### config.mk
export PLATFORM = ihp-sg13g2
export DESIGN_NAME = mdu_iter
export DESIGN_NICKNAME = d
export VERILOG_FILES = /design/src/rtl/mdu_iter.sv
export SDC_FILE = /design/constraint.sdc
export NUM_CORES = 1
export LEC_CHECK = 0
export BUFFER_PORTS_ARGS = -buffer_cell sg13g2_buf_2
export CAP_MARGIN = 20
export CORE_ASPECT_RATIO = 1.75
export CORE_MARGIN = 30
export CORE_UTILIZATION = 30
export CTS_BUF_LIST = sg13g2_buf_8 sg13g2_buf_16
export DETAILED_ROUTE_END_ITERATION = 8
export GPL_TIMING_DRIVEN = 0
export REMOVE_ABC_BUFFERS = 1
export SLEW_MARGIN = 20
export SYNTH_ARGS = -nofsm -noshare
export SYNTH_HDL_FRONTEND = slang
export SYNTH_SLANG_ARGS = --single-unit
export TNS_END_PERCENT = 100
### constraint.sdc
create_clock -name clk -period 11.6 [get_ports clk]
set_input_delay 0.58 -clock clk [delete_from_list [all_inputs] [get_ports clk]]
set_output_delay 0.58 -clock clk [all_outputs]
set_load 0.02 [all_outputs]
### src/rtl/mdu_iter.sv
// mdu_iter: iterative radix-2 multiply/divide unit for the EX stage.
// One multiplier bit (shift-add) or one quotient bit (restoring divide) is
// processed per cycle over WIDTH cycles. Signed operations run on operand
// magnitudes and the signs are re-applied when the last iteration completes.
//
// Ports:
//   clk, rst          clock (rising edge), asynchronous active-high reset
//   start, op         request (accepted only when idle) and operation:
//                     00 mult, 01 multu, 10 div, 11 divu
//   srcA, srcB        multiplicand/dividend, multiplier/divisor (sampled with start)
//   cancel            abort; dominant over start; suppresses the result
//   busy              high while calculating and during the done cycle
//   done, we_hi/lo    one-cycle result strobe
//   hi_out, lo_out    mult: product high/low; div: remainder/quotient
//   div_by_zero       valid with done; divide with zero divisor
module mdu_iter #(
    parameter int WIDTH = 32,
    parameter int CNT_W = $clog2(WIDTH) + 1
) (
    input  logic             clk,
    input  logic             rst,
    input  logic             start,
    input  logic [1:0]       op,
    input  logic [WIDTH-1:0] srcA,
    input  logic [WIDTH-1:0] srcB,
    input  logic             cancel,
    output logic             busy,
    output logic             done,
    output logic             we_hi,
    output logic             we_lo,
    output logic [WIDTH-1:0] hi_out,
    output logic [WIDTH-1:0] lo_out,
    output logic             div_by_zero
);

    typedef enum logic [1:0] {S_IDLE, S_CALC, S_DONE} state_t;

    localparam logic [CNT_W-1:0] LAST = CNT_W'(WIDTH - 1);

    state_t             state_q, state_d;
    logic [CNT_W-1:0]   cnt_q;
    logic [WIDTH-1:0]   acc_hi_q, acc_hi_d;
    logic [WIDTH-1:0]   acc_lo_q, acc_lo_d;
    logic [WIDTH-1:0]   mag_a_q, mag_b_q, a_raw_q;
    logic               is_div_q, res_neg_q, rem_neg_q, div_zero_q;
    logic               busy_q, done_q, dz_out_q;
    logic [WIDTH-1:0]   hi_out_q, lo_out_q;

    logic               accept, finish;
    logic               signed_op, a_neg, b_neg;
    logic [WIDTH-1:0]   abs_a, abs_b;
    logic [WIDTH:0]     add_sum, rem_shift, rem_diff;
    logic [2*WIDTH-1:0] prod_raw, prod_fix;
    logic [WIDTH-1:0]   res_hi, res_lo;

    // ---------------- control FSM ----------------
    always_ff @(posedge clk or posedge rst) begin
        if (rst) state_q <= S_IDLE;
        else     state_q <= state_d;
    end

    always_comb begin
        state_d = state_q;
        accept  = 1'b0;
        finish  = 1'b0;
        case (state_q)
            S_IDLE: if (start) state_d = S_CALC;
            S_CALC: if (cnt_q == LAST) state_d = S_DONE;
            S_DONE: state_d = S_IDLE;
            default: state_d = S_IDLE;
        endcase
        if (cancel) state_d = S_IDLE;
        accept = (state_q == S_IDLE) && start && !cancel;
        finish = (state_q == S_CALC) && (cnt_q == LAST) && !cancel;
    end

    // ---------------- operand conditioning ----------------
    always_comb begin
        signed_op = ~op[0];
        a_neg     = signed_op & srcA[WIDTH-1];
        b_neg     = signed_op & srcB[WIDTH-1];
        abs_a     = a_neg ? -srcA : srcA;
        abs_b     = b_neg ? -srcB : srcB;
    end

    // ---------------- one iteration ----------------
    // Multiply: {acc_hi, acc_lo} is the 2W-bit accumulator with the multiplier
    // in acc_lo, shifted right each step. Divide: acc_hi holds the partial
    // remainder, acc_lo shifts the dividend out and the quotient bits in.
    always_comb begin
        add_sum   = {1'b0, acc_hi_q} + (acc_lo_q[0] ? {1'b0, mag_a_q} : '0);
        rem_shift = {acc_hi_q, acc_lo_q[WIDTH-1]};
        rem_diff  = rem_shift - {1'b0, mag_b_q};
        if (is_div_q) begin
            if (!rem_diff[WIDTH]) begin
                acc_hi_d = rem_diff[WIDTH-1:0];
                acc_lo_d = {acc_lo_q[WIDTH-2:0], 1'b1};
            end else begin
                acc_hi_d = rem_shift[WIDTH-1:0];
                acc_lo_d = {acc_lo_q[WIDTH-2:0], 1'b0};
            end
        end else begin
            acc_hi_d = add_sum[WIDTH:1];
            acc_lo_d = {add_sum[0], acc_lo_q[WIDTH-1:1]};
        end
    end

    // ---------------- sign fix-up on the final iteration ----------------
    always_comb begin
        prod_raw = {acc_hi_d, acc_lo_d};
        prod_fix = res_neg_q ? -prod_raw : prod_raw;
        if (is_div_q) begin
            if (div_zero_q) begin
                res_hi = a_raw_q;
                res_lo = '1;
            end else begin
                res_hi = rem_neg_q ? -acc_hi_d : acc_hi_d;
                res_lo = res_neg_q ? -acc_lo_d : acc_lo_d;
            end
        end else begin
            res_hi = prod_fix[2*WIDTH-1:WIDTH];
            res_lo = prod_fix[WIDTH-1:0];
        end
    end

    // ---------------- datapath and output registers ----------------
    always_ff @(posedge clk or posedge rst) begin
        if (rst) begin
            cnt_q      <= '0;
            acc_hi_q   <= '0;
            acc_lo_q   <= '0;
            mag_a_q    <= '0;
            mag_b_q    <= '0;
            a_raw_q    <= '0;
            is_div_q   <= 1'b0;
            res_neg_q  <= 1'b0;
            rem_neg_q  <= 1'b0;
            div_zero_q <= 1'b0;
            busy_q     <= 1'b0;
            done_q     <= 1'b0;
            dz_out_q   <= 1'b0;
            hi_out_q   <= '0;
            lo_out_q   <= '0;
        end else begin
            busy_q <= (state_d != S_IDLE);
            done_q <= finish;
            if (accept) begin
                cnt_q      <= '0;
                mag_a_q    <= abs_a;
                mag_b_q    <= abs_b;
                a_raw_q    <= srcA;
                is_div_q   <= op[1];
                res_neg_q  <= a_neg ^ b_neg;
                rem_neg_q  <= a_neg;
                div_zero_q <= op[1] & (srcB == '0);
                acc_hi_q   <= '0;
                acc_lo_q   <= op[1] ? abs_a : abs_b;
            end else if (state_q == S_CALC) begin
                cnt_q    <= cnt_q + 1'b1;
                acc_hi_q <= acc_hi_d;
                acc_lo_q <= acc_lo_d;
            end
            if (finish) begin
                hi_out_q <= res_hi;
                lo_out_q <= res_lo;
                dz_out_q <= is_div_q & div_zero_q;
            end
        end
    end

    assign busy        = busy_q;
    assign done        = done_q;
    assign we_hi       = done_q;
    assign we_lo       = done_q;
    assign hi_out      = hi_out_q;
    assign lo_out      = lo_out_q;
    assign div_by_zero = dz_out_q;

endmodule
==> results of run 1 <==
-- cells in the final DEF (no fill, tap or decap), types with 116 or more instances in the layout --
cell type	instances
buf_1	320
mux2_1	116
o21ai_1	337
nor2_1	180
a21oi_1	168
a22oi_1	123
nand2_1	304
inv_1	149
xnor2_1	152
dfrbpq_1	237
buf_2	138
-- registers in the layout, indices dropped and copies added, names as in the netlist, 6 cells and up --
name      cells
acc_lo_q     32
a_raw_q      31
mag_b_q      32
hi_out       32
acc_hi_q     32
lo_out       32
cnt_q         6
mag_a_q      32
-- area by class of cell --
cell class / count / area share
Clock buffer: 42 / 0.0469
Inverter: 149 / 0.0202
Multi-Input combinational cell: 2135 / 0.554
Sequential cell: 237 / 0.289
Timing Repair Buffer: 458 / 0.0891
-- critical path, cell delays in order (launching register included) --
cell      delay, ns
dfrbpq_1       0.16
buf_1          0.13
buf_1          0.18
nor2b_1        0.14
a221oi_1       0.19
o21ai_1        0.22
a21oi_1        0.21
a221oi_1       0.13
a221oi_1       0.33
buf_1          0.30
buf_1          0.28
xnor2_1        0.16
buf_1          0.29
buf_1          0.30
o21ai_1        0.16
nor2b_2        0.16
and4_1         0.28
nand4_1        0.42
buf_1          0.32
nor4_2         0.48
nand4_1        0.31
nor2_1         0.13
mux2_1         0.18
a22oi_1        0.07
-- logic make-up after synthesis --
| family | Yosys count | share of synthesized area |
|---|---|---|
| xor gates and xnor gates | 249 | 0.0955 |
| buffers and inverters | 520 | 0.105 |
| DFF | 237 | 0.307 |
| and+or+nand+nor | 1055 | 0.249 |
| muxes | 116 | 0.0556 |
| AOI/OAI and AO/OA | 715 | 0.188 |
-- power by group --
part	switching [W]	internal, W
clock network	0.000284	0.000521
logic	0.00126	0.000708
registers	0.000108	0.00130
total	0.00165	0.00253
-- worst min-delay path by stage --
stage,from,end,slack (ns),cells after the start
2_1_floorplan,a_raw_q[12],a_raw_q[12],0.26,2
4_1_cts,a_raw_q[13],a_raw_q[13],0.28,2
5_1_grt,hi_out[5],hi_out[5],0.30,2
3_3_place_gp,mag_b_q[31],mag_b_q[31],0.27,2
3_5_place_dp,hi_out[1],hi_out[1],0.28,2
6_report,hi_out[27],hi_out[27],0.28,2
-- stage by stage --
| step | setup WS (ns) | hold slack [ns] | instance area (um^2) |
|---|---|---|---|
| 2_1_floorplan | 5.86 | 0.260 | 34700 |
| 3_3_place_gp | 2.08 | 0.272 | 35900 |
| 3_5_place_dp | 6.00 | 0.276 | 38200 |
| 4_1_cts | 5.99 | 0.284 | 40100 |
| 5_1_grt | 5.52 | 0.299 | 40100 |
| 6_report | 5.93 | 0.282 | 40100 |
-- routing by layer --
metal	GRT usage	up-vias	wire length, um
Metal4	0.0125	22	13400
Metal2	0.207	10700	52300
Metal3	0.141	1335	55000
Metal5	0	-	120
Metal1	-	10300	-
==> impl_metrics.csv, run 1 <==
group,metric,value,unit
place,numPlacedInstances,2979,
synth,syn_avg_cell_area,13.1,um^2
floorplan,coreArea,126000,um^2
pwr,peakVddDrop,0.00341,V
place,place_congestion,0.516,
setup_path,critPathLaunchType,"register",
floorplan,tap_cells,0,
detailed_routing,first_pass_iters,5,
pwr,power.total,0.00418,W
floorplan,dieArea,174000,um^2
synth,ys_ff_latch,237,
global_routing,antenna_found_initial,0,
finish,syn_to_final_growth,6.05,%
synth,synth_cells,2892,
timing,hold_viol,0,
timing,maxSlewHeadroom,0.713,
synth,yosys_warnings,1,
finish,final_layout_size_suffix_gt1_frac,0.0655,
detailed_routing,initialDrtViolationCount,2215,
global_routing,grt_start_max_net_pins,9,
outcome,status,"completed",
timing,rsz0062_at_grt,"false",
detailed_routing,vias,22300,
detailed_routing,ant_nets,0,
clock_network,cts_tree,"done",
setup_path,crit_start,"acc_hi_q[9]",
setup_path,cp_max_fo,8,
job,cap_violations,0,
timing,setup_viol,0,
timing,tns,0,ns
setup_path,reg2reg_to,"hi_out[31]",
floorplan,ios,139,
setup_path,rr_startpoint,"acc_hi_q[9]",
timing,fin_crit,5.67,ns
timing,drv_slew,0,
place,dp_hpwl,98.9,mm
synth,yosysTopAreaCell,"dfrbpq_1",
setup_path,r2r_slack,5.93,ns
clock_network,post_cts_resized,0,
detailed_routing,wl_per_cell,40.0,um
clock_network,cts.clk_slew.worst_paths,0.03,ns
clock_network,post-cts-setup-buffers,0,
global_routing,grt_pass1_vias,20400,
clock_network,numCtsBuffers,39,
pwr,power_density,104,nW/um^2
clock_network,max-clock-path-buffers,3,
synth,synth_top_cell_area_share,0.307,
pwr,p_leak,5500,nW
clock_network,cts.sinks,237,
timing,drv_fanout,0,
timing,fin_skew,0.00957,ns
timing,period_share,0.489,
synth,netlist_top_cells_count,"o21ai_1 (337), nand2_1 (304), buf_1 (267)",
setup_path,end_kind,"register",
finish,seqCellArea,11600,um^2
floorplan,die_w,328,um
detailed_routing,avgViaCountPerCell,7.39,
setup_path,crit_type,"register to register",
clock_network,clock_latency,0.27,ns
floorplan,start_util,0.301,
hold_path,hold_class,"register to register",
finish,multi_input_area,22300,um^2
detailed_routing,drc,0,
finish,nNetsFinal,3090,
clock_network,h-tree-depth,3,
floorplan,dieHeight,530,um
synth,ys_seq_area_frac,0.307,
synth,synth_flop_cell,"dfrbpq_1",
finish,layout.cells.non_filler,3021,
floorplan,rows,124,
place,numPortBuffers,138,
setup_path,critical_path_arrival,5.82,ns
global_routing,grt_overflow,0,
timing,fmax,176,MHz
setup_path,worstPathRequired,11.74,ns
global_routing,track_usage,0.0884,
synth,synth.cell_area,37800,um^2
finish,diodes,0,
timing,tightest_slew,0.719,ns
synth,synth_area_leaders,"dfrbpq_1 (31%), o21ai_1 (8.1%), nand2_1 (5.8%)",
synth,yosysUniqueCellTypes,36,
clock_network,cts_hold_buf,0,
clock_network,clockRootBuffer,"buf_16",
setup_path,critPathCapture,"hi_out[31]",
synth,yosysMostFrequentCell,"o21ai_1",
global_routing,grt_pass1_wl,170,mm
finish,fin_util,0.320,
finish,n_fill_cell,8472,
detailed_routing,wl,121,mm
setup_path,ff2ff_path_depth,23,
Power figures use the tool's default switching activity.
==> inputs of run 2 (changes only) <==
clock period = 5 ns   (was 11.6 ns; I/O delays follow)
==> impl_metrics.csv, run 2 (synthesis gave the netlist of run 1 again) <==
group,metric,value,unit
outcome,status,"completed",
detailed_routing,initialDrtViolationCount,2113,
place,place_congestion,0.516,
clock_network,clockRootBuffer,"buf_16",
clock_network,max-clock-path-buffers,3,
timing,setup_viol,0,
timing,fin_crit,4.68,ns
global_routing,grt_overflow,0,
place,numPortBuffers,138,
floorplan,dieHeight,530,um
global_routing,grt_pass1_vias,20400,
clock_network,cts_tree,"done",
global_routing,antenna_found_initial,0,
detailed_routing,first_pass_iters,5,
finish,final_common_cell,"o21ai_1",
finish,most-common-layout-cells,"o21ai_1 (337), buf_1 (334), nand2_1 (304), dfrbpq_1 (237), nor2_1 (180)",
setup_path,crit_start,"acc_hi_q[15]",
clock_network,h-tree-depth,3,
place,dp_hpwl,98.9,mm
pwr,power.total,0.00976,W
floorplan,die_w,328,um
detailed_routing,avgViaCountPerCell,7.35,
setup_path,cp_max_fo,8,
setup_path,ff2ff_path_depth,25,
timing,fin_skew,0.0101,ns
hold_path,hold_class,"primary input to register",
finish,final_layout_size_suffix_gt1_frac,0.0711,
detailed_routing,vias,22400,
clock_network,numCtsBuffers,39,
floorplan,tap_cells,0,
setup_path,rr_startpoint,"acc_hi_q[15]",
floorplan,coreArea,126000,um^2
setup_path,reg2reg_to,"hi_out[21]",
timing,drv_slew,0,
setup_path,critical_path_arrival,4.83,ns
setup_path,end_kind,"register",
detailed_routing,ant_nets,0,
setup_path,critPathLaunchType,"register",
timing,fmax,214,MHz
setup_path,worstPathRequired,5.15,ns
floorplan,start_util,0.301,
job,cap_violations,0,
floorplan,dieArea,174000,um^2
setup_path,critPathCapture,"hi_out[21]",
timing,drv_fanout,0,
detailed_routing,wl,121,mm
pwr,peakVddDrop,0.00617,V
floorplan,ios,139,
finish,n_fill_cell,8459,
timing,maxSlewHeadroom,0.702,
detailed_routing,drc,0,
finish,diodes,0,
setup_path,r2r_slack,0.32,ns
global_routing,grt_start_max_net_pins,9,
floorplan,rows,124,
clock_network,cts.clk_slew.worst_paths,0.02,ns
global_routing,grt_pass1_wl,170,mm
timing,tightest_slew,0.748,ns
detailed_routing,wl_per_cell,39.8,um
timing,finalHoldWorstSlack,0.174,ns
pwr,power_density,241,nW/um^2
finish,syn_to_final_growth,6.86,%
global_routing,track_usage,0.0887,
timing,period_share,0.937,
timing,rsz0062_at_grt,"false",
timing,hold_viol,0,
pwr,p_leak,5480,nW
finish,nNetsFinal,3120,
setup_path,crit_type,"register to register",
clock_network,cts.sinks,237,
clock_network,clock_latency,0.27,ns
-- run 2: cell types whose count changed in the layout (fill, tap and decap cells not counted), sizes merged --
cell | previous run | this run
buf | 500 | 530
-- run 2: metrics by stage --
stage / setup TNS, ns / utilization / worst slack [ns] / instances / instance area, um^2
global route: 0 / 0.322 / 0.00827 / 3051 / 40400
detailed placement: -5.11 / 0.305 / -0.600 / 2979 / 38200
global placement: -619.36 / 0.286 / -4.52 / 2659 / 35900
finish: 0 / 0.322 / 0.317 / 3051 / 40400
floorplan: -10.21 / - / -0.738 / 2521 / 34700
CTS: 0 / 0.321 / 0.137 / 3032 / 40300
-- run 2: worst min path at each step --
stage	start	to	slack [ns]	cells past startpoint
after floorplan	a_raw_q[12]	a_raw_q[12]	0.26	2
after global placement	mag_b_q[31]	mag_b_q[31]	0.27	2
after detailed placement	hi_out[1]	hi_out[1]	0.28	2
after CTS	srcA[25]	a_raw_q[25]	0.11	3
after global routing	srcA[25]	a_raw_q[25]	0.12	3
final	srcA[25]	a_raw_q[25]	0.17	3
-- run 2: power breakdown --
group	internal (W)	switching, W
clock	0.00121	0.000662
combinational	0.00169	0.00293
sequential	0.00301	0.000253
total	0.00591	0.00384
-- run 2: critical path, cell delays in order, from the launching register on --
cell and delay, ns:
dfrbpq_1 0.17, buf_1 0.17, buf_1 0.21, nand2b_1 0.17
nand4_1 0.25, nor3_1 0.22, a21oi_2 0.13, a221oi_1 0.19
a221oi_1 0.09, buf_1 0.19, buf_2 0.19, xnor2_1 0.14
buf_2 0.18, buf_2 0.18, a21oi_1 0.13, nor2b_2 0.22
and4_1 0.27, nand4_1 0.17, buf_4 0.13, buf_1 0.22
buf_1 0.21, nor3_1 0.25, a21oi_1 0.16, xnor2_1 0.12
o21ai_1 0.10, mux2_1 0.11
-- run 2: layer usage --
| layer | routed length (um) | vias to the layer above | GRT usage |
|---|---|---|---|
| Metal5 | 192 | - | 0 |
| Metal2 | 52900 | 10700 | 0.207 |
| Metal4 | 13400 | 28 | 0.0133 |
| Metal1 | - | 10300 | - |
| Metal3 | 55000 | 1364 | 0.142 |
-- run 2: layout make-up --
class | count | area, um^2 | share of cell area
inverter | 149 | 811 | 0.0201
clock buffer | 42 | 1880 | 0.0466
sequential | 237 | 11600 | 0.287
multi-input combinational | 2135 | 22300 | 0.551
timing repair buffer | 488 | 3860 | 0.0955
-- run 2: what timing repair did --
item / in CTS / in global routing
resized for setup: 0 / 9
endpoints found under the setup margin: 17 / 22
hold buffers: 0 / 0
pin swaps: 3 / 5
setup buffers: 11 / 19
==> inputs of run 3 (changes only) <==
CORE_UTILIZATION = 50   (was 30)
PLACE_DENSITY = 0.71   (was not set)
==> impl_metrics.csv, run 3 (synthesis gave the netlist of run 1 again) <==
group,metric,value,unit
floorplan,coreArea,75200,um^2
setup_path,max_stage_delay,0.28,ns
pwr,power_frac_seq,0.334,
finish,final_layout_size_suffix_gt1_frac,0.0704,
global_routing,grt_pass1_vias,20400,
setup_path,critPathLaunchType,"register",
global_routing,grt_overflow,0,
clock_network,h-tree-depth,3,
place,placed_area,38300,um^2
detailed_routing,wl,113,mm
pwr,power.total,0.00973,W
detailed_routing,drc,0,
place,preCtsSetupSlack,-0.237,ns
clock_network,cts_hold_buf,0,
floorplan,start_util,0.503,
pwr,swShare,0.394,
finish,most-common-layout-cells,"o21ai_1 (337), buf_1 (326), nand2_1 (304), dfrbpq_1 (237), nor2_1 (180)",
setup_path,r2r_slack,0.28,ns
detailed_routing,wl_per_cell,37.2,um
setup_path,critical_path_arrival,4.85,ns
clock_network,numCtsBuffers,39,
global_routing,track_usage,0.127,
clock_network,clockRootBuffer,"buf_16",
timing,hold_viol,0,
finish,final_common_cell,"o21ai_1",
setup_path,crit_type,"register to register",
timing,fin_crit,4.72,ns
outcome,status,"completed",
detailed_routing,avgViaCountPerCell,7.51,
global_routing,antenna_found_initial,0,
job,cap_violations,0,
place,place_congestion,0.566,
floorplan,rows,96,
finish,design_area,40300,um^2
timing,drv_slew,0,
finish,syn_to_final_growth,6.62,%
floorplan,die_w,268,um
place,dp_hpwl,92.7,mm
hold_path,hold_class,"primary input to register",
floorplan,tap_cells,0,
setup_path,cpLargestDelayFamily,"buffers and inverters",
detailed_routing,vias,22800,
setup_path,worst-path-buf-inv,10,
floorplan,dieArea,114000,um^2
setup_path,worst_path_max_delay_cell,"o21ai_1",
pwr,peakVddDrop,0.00811,V
detailed_routing,first_pass_iters,5,
clock_network,max-clock-path-buffers,3,
floorplan,ios,139,
detailed_routing,ant_nets,0,
clock_network,clock_latency,0.28,ns
timing,fmax,212,MHz
timing,fin_skew,0.0154,ns
pwr,comb_power_share,0.475,
place,numPortBuffers,138,
floorplan,dieHeight,424,um
pwr,p_int,0.00590,W
finish,n_fill_cell,4315,
timing,drv_fanout,0,
pwr,p_sw,0.00383,W
pwr,p_clk_frac,0.191,
pwr,power_density,241,nW/um^2
detailed_routing,initialDrtViolationCount,2303,
clock_network,cts.sinks,237,
timing,setup_ws,0.281,ns
clock_network,cts_tree,"done",
setup_path,cp_max_fo,8,
finish,nNetsFinal,3110,
pwr,p_leak,2390,nW
setup_path,end_kind,"register",
timing,period_share,0.944,
global_routing,grt_pass1_wl,162,mm
clock_network,cts.clk_slew.worst_paths,0.03,ns
finish,diodes,0,
timing,tightest_slew,0.704,ns
setup_path,worstPathRequired,5.13,ns
timing,setup_viol,0,
timing,maxSlewHeadroom,0.719,
global_routing,grt_start_max_net_pins,9,
-- run 3: worst paths after layout --
check,end,cells after the start,from
max in group asynchronous,hi_out[19],8,rst
setup / recovery,hi_out[15],26,acc_hi_q[9]
setup reg to reg,hi_out[15],26,acc_hi_q[9]
hold reg to reg,hi_out[27],2,hi_out[27]
hold / removal,a_raw_q[25],3,srcA[25]
min in group asynchronous,acc_lo_q[31],4,rst
-- run 3: per-stage QoR --
step / hold WS (ns) / setup TNS (ns) / std cells / utilization
after floorplan: 0.260 / -10.21 / 2521 / -
after global placement: 0.272 / -466.99 / 2659 / 0.477
after detailed placement: 0.276 / -0.687 / 2980 / 0.508
after CTS: 0.121 / 0 / 3027 / 0.534
after global routing: 0.110 / -0.0161 / 3041 / 0.536
final: 0.172 / 0 / 3041 / 0.536
-- run 3: per-layer routing --
layer,share of wire,vias up,wire length [um],global-route usage
Metal5,0.0031,-,356,0
Metal4,0.15,49,16800,0.0329
Metal3,0.40,1773,44700,0.174
Metal2,0.45,10700,51200,0.321
Metal1,-,10300,-,-
-- run 3: cell type report --
class                      instances  area, um^2  area share
timing repair buffer             478        3780      0.0936
clock buffer                      42        1880      0.0467
multi-input combinational       2135       22300       0.552
inverter                         149         811      0.0201
sequential                       237       11600       0.288
-- run 3: what timing repair did --
action,4_1_cts,5_1_grt
pin swaps,2,5
setup buffers,5,14
endpoints found under the hold margin,0,0
setup endpoints to repair,10,19
gates resized for setup,1,8
-- run 3: worst reg2reg max path: stages, from the launching register on --
cell	delay (ns)
dfrbpq_1	0.16
buf_1	0.17
buf_1	0.20
nor2b_1	0.21
a221oi_1	0.12
o21ai_1	0.28
a21oi_2	0.18
a221oi_1	0.17
a221oi_1	0.10
buf_2	0.17
buf_2	0.16
xnor2_1	0.16
buf_2	0.16
buf_2	0.15
buf_2	0.16
a21oi_1	0.11
nor2b_2	0.21
and4_1	0.27
nand4_1	0.15
buf_1	0.20
buf_1	0.19
buf_1	0.17
nor3_1	0.21
nor2_1	0.12
xnor2_1	0.12
a21oi_1	0.18
a22oi_1	0.10
-- run 3: power by group through the flow --
stage / clock network, W / logic (W) / registers, W
floorplan: 0 / 0.00292 / 0.00343
global placement: 0 / 0.00385 / 0.00362
detailed placement: 0 / 0.00441 / 0.00326
CTS: 0.00184 / 0.00444 / 0.00324
global route: 0.00191 / 0.00498 / 0.00328
finish: 0.00186 / 0.00462 / 0.00325
